$ cat config.mk
export PLATFORM = asap7
export DESIGN_NAME = sram_arbiter
export DESIGN_NICKNAME = d
export VERILOG_FILES = /design/src/rtl/sram_arbiter.sv
export SDC_FILE = /design/constraint.sdc
export NUM_CORES = 1
export LEC_CHECK = 0
export BUFFER_PORTS_ARGS = -buffer_cell BUFx2_ASAP7_75t_R
export CAP_MARGIN = 25
export CELL_PAD_IN_SITES_DETAIL_PLACEMENT = 1
export CELL_PAD_IN_SITES_GLOBAL_PLACEMENT = 1
export CORE_ASPECT_RATIO = 0.5
export CORE_UTILIZATION = 40
export CORNER = TC
export CTS_CLUSTER_SIZE = 30
export DETAILED_ROUTE_END_ITERATION = 12
export GPL_TIMING_DRIVEN = 0
export PLACE_DENSITY_LB_ADDON = 0.12
export REMOVE_ABC_BUFFERS = 1
export SLEW_MARGIN = 20
export SYNTH_ARGS = -nofsm -noshare
export SYNTH_HDL_FRONTEND = slang
export SYNTH_SLANG_ARGS = --single-unit
$ cat constraint.sdc
# times in ps, capacitances in fF
create_clock -name clk -period 270 [get_ports clk]
set_input_delay 27 -clock clk [delete_from_list [all_inputs] [get_ports clk]]
set_output_delay 27 -clock clk [all_outputs]
set_load 1 [all_outputs]
$ cat src/rtl/sram_arbiter.sv
// Round-robin arbiter and sequencer sharing one 128x9 single-port SRAM between two requesters,
// with a zero-fill clear sequence after reset or on command.
module sram_arbiter #(
    parameter int unsigned ADDR_W         = 7,
    parameter int unsigned DATA_W         = 9,
    parameter bit          CLEAR_ON_RESET = 1'b1
) (
    input  logic              clk,
    input  logic              reset,
    input  logic              clear_req,
    output logic              busy,
    input  logic              req0,
    input  logic              we0,
    input  logic [ADDR_W-1:0] addr0,
    input  logic [DATA_W-1:0] wdata0,
    output logic              ack0,
    output logic              rvalid0,
    output logic [DATA_W-1:0] rdata0,
    input  logic              req1,
    input  logic              we1,
    input  logic [ADDR_W-1:0] addr1,
    input  logic [DATA_W-1:0] wdata1,
    output logic              ack1,
    output logic              rvalid1,
    output logic [DATA_W-1:0] rdata1,
    output logic              mem_ce,
    output logic              mem_wre,
    output logic              mem_oce,
    output logic              mem_reset,
    output logic [ADDR_W-1:0] mem_ad,
    output logic [DATA_W-1:0] mem_din,
    input  logic [DATA_W-1:0] mem_dout
);

    localparam logic [ADDR_W-1:0] LAST_ADDR = '1;

    typedef enum logic {
        SERVE = 1'b0,
        CLEAR = 1'b1
    } state_t;

    state_t              state, state_nx;
    logic                rr_ptr, rr_nx;
    logic                gnt_vld, gnt_port;
    logic                busy_nx;
    logic [ADDR_W-1:0]   clr_cnt, clr_cnt_nx;
    logic                ce_nx, wre_nx;
    logic [ADDR_W-1:0]   ad_nx;
    logic [DATA_W-1:0]   din_nx;
    // Read tracking: s1 = issued to SRAM this cycle, s2 = SRAM data out valid this cycle
    logic                s1_vld, s1_port, s2_vld, s2_port;
    logic                s1_vld_nx, s1_port_nx;

    assign mem_oce   = 1'b1;
    assign mem_reset = 1'b0;

    // Acks are combinational and suppressed while reset is held
    assign ack0 = reset & gnt_vld & ~gnt_port;
    assign ack1 = reset & gnt_vld & gnt_port;

    // Next-state, grant and SRAM pin decode
    always_comb begin
        state_nx   = state;
        rr_nx      = rr_ptr;
        clr_cnt_nx = clr_cnt;
        gnt_vld    = 1'b0;
        gnt_port   = 1'b0;
        ce_nx      = 1'b0;
        wre_nx     = 1'b0;
        ad_nx      = mem_ad;
        din_nx     = mem_din;
        s1_vld_nx  = 1'b0;
        s1_port_nx = 1'b0;

        case (state)
            SERVE: begin
                if (req0 && req1) begin
                    gnt_vld  = 1'b1;
                    gnt_port = ~rr_ptr;
                end else if (req0) begin
                    gnt_vld  = 1'b1;
                    gnt_port = 1'b0;
                end else if (req1) begin
                    gnt_vld  = 1'b1;
                    gnt_port = 1'b1;
                end

                if (gnt_vld) begin
                    rr_nx      = gnt_port;
                    ce_nx      = 1'b1;
                    wre_nx     = gnt_port ? we1 : we0;
                    ad_nx      = gnt_port ? addr1 : addr0;
                    din_nx     = gnt_port ? wdata1 : wdata0;
                    s1_vld_nx  = ~wre_nx;
                    s1_port_nx = gnt_port;
                end

                if (clear_req) begin
                    state_nx = CLEAR;
                end
            end

            CLEAR: begin
                ce_nx      = 1'b1;
                wre_nx     = 1'b1;
                ad_nx      = clr_cnt;
                din_nx     = '0;
                clr_cnt_nx = ADDR_W'(clr_cnt + 1'b1);
                if (clr_cnt == LAST_ADDR) begin
                    state_nx = SERVE;
                end
            end

            default: begin
                state_nx = SERVE;
            end
        endcase

        busy_nx = (state_nx == CLEAR);
    end

    // State, SRAM pin and read-return registers
    always_ff @(posedge clk or negedge reset) begin
        if (!reset) begin
            state   <= CLEAR_ON_RESET ? CLEAR : SERVE;
            busy    <= CLEAR_ON_RESET;
            rr_ptr  <= 1'b1;
            clr_cnt <= '0;
            mem_ce  <= 1'b0;
            mem_wre <= 1'b0;
            mem_ad  <= '0;
            mem_din <= '0;
            s1_vld  <= 1'b0;
            s1_port <= 1'b0;
            s2_vld  <= 1'b0;
            s2_port <= 1'b0;
            rvalid0 <= 1'b0;
            rvalid1 <= 1'b0;
            rdata0  <= '0;
            rdata1  <= '0;
        end else begin
            state   <= state_nx;
            busy    <= busy_nx;
            rr_ptr  <= rr_nx;
            clr_cnt <= clr_cnt_nx;
            mem_ce  <= ce_nx;
            mem_wre <= wre_nx;
            mem_ad  <= ad_nx;
            mem_din <= din_nx;
            s1_vld  <= s1_vld_nx;
            s1_port <= s1_port_nx;
            s2_vld  <= s1_vld;
            s2_port <= s1_port;
            rvalid0 <= s2_vld & ~s2_port;
            rvalid1 <= s2_vld & s2_port;
            if (s2_vld && !s2_port) begin
                rdata0 <= mem_dout;
            end
            if (s2_vld && s2_port) begin
                rdata1 <= mem_dout;
            end
        end
    end

endmodule
# [Word level (Yosys, flattened, before mapping)]
# Cells that the tools add are included.
[classes] n_addsub=1 eq_ne=2 mux=27 bitwise_logic=10 reduce_logical=5
[ops] cell="1-bit 2-to-1 mux" count=18
[ops] cell="9-bit 2-to-1 mux" count=2
[ops] cell="9-bit one-hot mux with 2 select lines" count=1
[ops] cell="7-bit 2-to-1 mux" count=2
[ops] cell="7-bit one-hot mux with 2 select lines" count=1
[ops] cell="7-bit by 1-bit adder with 7-bit output, second input constant" count=1
[ops] cell="7-bit == test, second input constant" count=1
[ops] cell="1-bit one-hot mux with 2 select lines" count=3
[ops] cell="1-bit bitwise AND" count=5
[ops] cell="1-bit NOT" count=5
[ops] cell="1-bit logical AND" count=3
[ops] cell="2-bit != test, second input constant" count=1
[ops] cell="2-bit AND reduction" count=1
[ops] cell="1-bit zero test" count=1
[word_totals] ff_bits=51 inputBits=48 output_inout_bits=43 word_cells=60

# [Longest topological paths before layout]
[depth] word_depth=8 ltp_mapped=6 ltp_nobuf=4

# [Worst setup path before layout]
# Ideal clock, no wire load.
[synth_timing] path_type="reg-to-reg" startpoint="register clr_cnt[0]" endpoint="register clr_cnt[6]" setup_time_ps=18.9 t_arrival_ps=218.4 required_ps=251.1 path_slack_ps=32.7 path_stages_with_launch=5 n_path_buf=0 synth_period_minus_slack_ps=237.3 cell_sequence="DFFASRHQNx1 > OR4x1 > OR3x1 > OR2x2 > XOR2x2"
[synth_between] elab_chain_cells=1
[synth_lines] item="from (decl)" line_no="46" rtl="logic [ADDR_W-1:0] clr_cnt, clr_cnt_nx;"
[synth_lines] item="from (signal assigned)" line_no="145" rtl="clr_cnt <= clr_cnt_nx;"
[synth_lines] item="7-bit by 1-bit adder with 7-bit output" line_no="108" rtl="clr_cnt_nx = ADDR_W'(clr_cnt + 1'b1);"
# No other way between the ends.
# A chain may end at the register's enable or synchronous reset.

==> metrics list <==
- The worst pin sits at a relative slew slack of about 50%.
- Total vias in the final route: ~2700
- Post-route antenna net violation count: 0
* Detailed router's first-iteration violation count: 47
- The longest clock path from root to sink contains 2 buffers.
- Overflow left after global routing: 0
* Horizontal extent of the die: 15.1 µm
- The clock drives 51 sinks.
* Depth of the CTS H-tree: 2
- TritonCTS clock tree: done
- The synthesized netlist devotes between 10% and 20% of its cell area to simple gates.
* Gr usage total: 7.80%
- CP arrival: 311 ps
- The clock arrives with 3.97 ps of skew.
* PortBufs: 88
* Register clock-pin slew on the reported worst setup and hold paths: 29 ps
* Via count of the first global-routing pass: 2719
* Remaining DRCs: 0
- For this run, the detailed router's first-pass iteration total came to 4.
* Xor and xnor fraction of the mapped netlist area: under 10%
* Cell count after synthesis: about 230
- Count of placed standard cells in the final layout, fillers left out: 455
* Die height: 8.57 µm
- R2r startpoint: state
- P&R area growth vs syn: 39.0%
* Routability congestion estimate from global placement: approximately 0.54
* FILL cells: 635
- Leaving out fill and tap cells, the most frequent cells in the layout are BUFx2, TIEHIx1, DFFASRHQNx1, INVx1, AO21x1.
- Post-route minimum period: between 200 and 300 ps
* Num ports: 91
- The clock reaches the later pin of the worst-skew pair after 59 ps.
- The number of different library cells used by synthesis comes to 26.
- At the pin with the least slew margin, the transition time is approximately 160 ps.
- In this run, CTS created clock tree buffers numbering 5.
- Across the run, the number of max-cap violations was 0.
- Once the floorplan was initialized, standard cells occupied between 40 and 50% of the core.
* Hold Path Origin: wdata0[7]
- Required time of the critical path: around 320 ps
* Core Footprint: 84.7 µm²
* Synthesized area: 34.5 µm²
- Overall power after layout: approximately 0.00057 W
- P_leak: 35.2 nW
- In this run the worst path has a maximum fanout of 3.
- Setup violations remaining at the end of the flow were counted as 0.
* Register bit total from synthesis: 51
- The number of antenna diodes in the final layout is 0.
- After detailed routing, the average wire length per cell comes to between 1.5 and 2 µm.
- In this run the worst hold path is classified as primary input to flop.
- The final layout contains 454 nets.
- Type of origin of the critical path: flop
- Number of placed instances, taps included: 406
- After detailed routing, the total wire length is 823 µm.
- The hold violation count in the final report came to 0.
- Tracing the worst setup path back leads to its startpoint at state.
- Root buffer cell: BUFx4
* Count of yosys warnings during synthesis: 1
- Tcrit/Tclk final: approximately 98%
- Row generation in the floorplan step produced 24 rows.
- Synthesized-area fraction occupied by ao, oa, aoi and oai cells: 21.6%
- Proportion of synthesized chip area in sequential cells: around 56%
- Status: finished, final reports clean
- Summing the areas of all fa, ha and maj instances in the mapped netlist gives 0% of the synthesized area.
- Via density: 5.98
* Layout cell share with drive strength beyond 1: 42.8%
- Main combinational cell family by area after synthesis: compound AO/OA/AOI/OAI gates
- Half-perimeter wire length of the detailed placement result: 578 µm
- Most common cell after layout, fill and taps aside: BUFx2
- Floorplan die area: 130 µm²
- Each instance of the synthesized netlist takes up on average 0.149 µm².
- The first global-routing pass estimated 1300 µm of wire.
- Slew Viols, Final: 0
- Entering global routing, the biggest net connects 54 pins.
- The critical path in this run is classified as flop to flop.
- STA classifies the critical path endpoint as a flop.
- In this run the power density over the cells is around 12000 mW/mm².
* IR Drop Worst-Case VDD: just over 3000 µV
- Highest clock rate: 3770 MHz
-- power breakdown --
| group | internal, W | switching [W] | total, W |
|---|---|---|---|
| registers | 0.000224 | 0.0000334 | 0.000257 |
| logic | 0.000113 | 0.0000796 | 0.000192 |
| clock network | 0.0000504 | 0.0000739 | 0.000124 |
| total | 0.000387 | 0.000187 | 0.000574 |
-- synth_stat cells --
| master | count | area, µm² |
|---|---|---|
| OR4x1 | 1 | 0.102 |
| OA22x2 | 1 | 0.146 |
| OR2x2 | 3 | 0.262 |
| OA21x2 | 7 | 0.714 |
| OAI21x1 | 8 | 0.933 |
| AOI21x1 | 1 | 0.117 |
| TIEHIx1 | 1 | 0.0437 |
| NOR2x1 | 18 | 1.57 |
| BUFx2 | 7 | 0.510 |
| BUFx3 | 3 | 0.262 |
| XNOR2x2 | 1 | 0.160 |
| TIELOx1 | 1 | 0.0437 |
| OR3x1 | 3 | 0.262 |
| AND2x2 | 10 | 0.875 |
| DFFASRHQNx1 | 51 | 19.3 |
| INVx1 | 49 | 2.14 |
| AO21x1 | 37 | 3.24 |
| OA211x2 | 4 | 0.467 |
| AOI211x1 | 1 | 0.175 |
| AO222x2 | 3 | 0.525 |
| NOR2x2 | 2 | 0.292 |
| BUFx6f | 2 | 0.292 |
| AND3x1 | 3 | 0.262 |
| AO32x1 | 9 | 1.05 |
| AO21x2 | 1 | 0.102 |
| XOR2x2 | 4 | 0.642 |
-- registers in the layout, summed over array words and instances (netlist names) --
register	flops
rvalid1	1
mem_ad	7
rvalid0	1
state	1
s2_vld	1
rdata0	9
mem_ce	1
mem_din	9
rdata1	9
mem_wre	1
s1_port	1
s1_vld	1
s2_port	1
rr_ptr	1
clr_cnt	7
-- per-layer routing --
layer	wire, µm	global-route usage [%]	up-vias
M1	-	-	1039
M2	301	15.6	1472
M3	393	15.4	155
M4	85	4.25	54
M5	43	3.08	0
M6	0	0	0
M7	0	0	-
-- what timing repair did --
action | 4_1_cts | 5_1_grt
setup endpoints to repair | 22 | 1
hold buffers | 21 | 11
resized for setup | 5 | 0
hold endpoints to repair | 28 | 22
setup buffers | 6 | 1
pin swaps | 2 | 1
-- logic make-up (layout without fill, tap and decap cells) --
family | count (synthesis) | count (layout)
AO/OA/AOI/OAI | 72 | 72
XOR/XNOR | 5 | 5
buffers and inverters | 61 | 186
flip-flops | 51 | 51
other | 2 | 53
AND/OR/NAND/NOR | 40 | 40
-- worst max-delay path, stage by stage (launching register included) --
cell and delay [ps]:
DFFASRHQNx1 76, BUFx6f 27, OR4x1 47, OR3x1 39, OR2x2 29, XOR2x2 34
-- metrics by stage --
stage               setup TNS [ps]  utilization (%)  cell area (µm²)  hold WS, ps  setup WS (ps)
floorplan                     -142                -             35.7        0.332          -16.9
global placement              -763             51.4             43.5         46.8          -53.7
detailed placement            -876             51.4             43.5         47.6          -60.4
CTS                              0             54.9             46.5        0.485           3.12
global route                -0.338             56.7             48.0        -1.14         -0.338
finish                           0             56.7             48.0         2.21           4.86
-- cell type report --
class / count / area (µm²) / area share [%]
repair buffers: 129 / 10.0 / 20.8
inverters: 49 / 2.17 / 4.53
flip-flops and latches: 51 / 19.3 / 40.3
tie cells: 53 / 2.32 / 4.83
clock inverters: 2 / 0.190 / 0.395
well taps: 48 / 1.40 / 2.92
multi-input cells: 117 / 11.9 / 24.8
clock buffers: 6 / 0.685 / 1.43
-- path summary, 6_finish.rpt --
| path | endpoint | slack [ps] | cells past startpoint |
|---|---|---|---|
| worst max register to register | clr_cnt[6] | 5 | 5 |
| worst max-delay path | clr_cnt[6] | 5 | 5 |
| worst min register to register | s2_port | 46 | 1 |
| max in group asynchronous | state | 196 | 5 |
| min in group asynchronous | rvalid0 | 10 | 4 |
| worst min-delay path | mem_din[7] | 2 | 3 |
(Power assumes the default switching activity.)
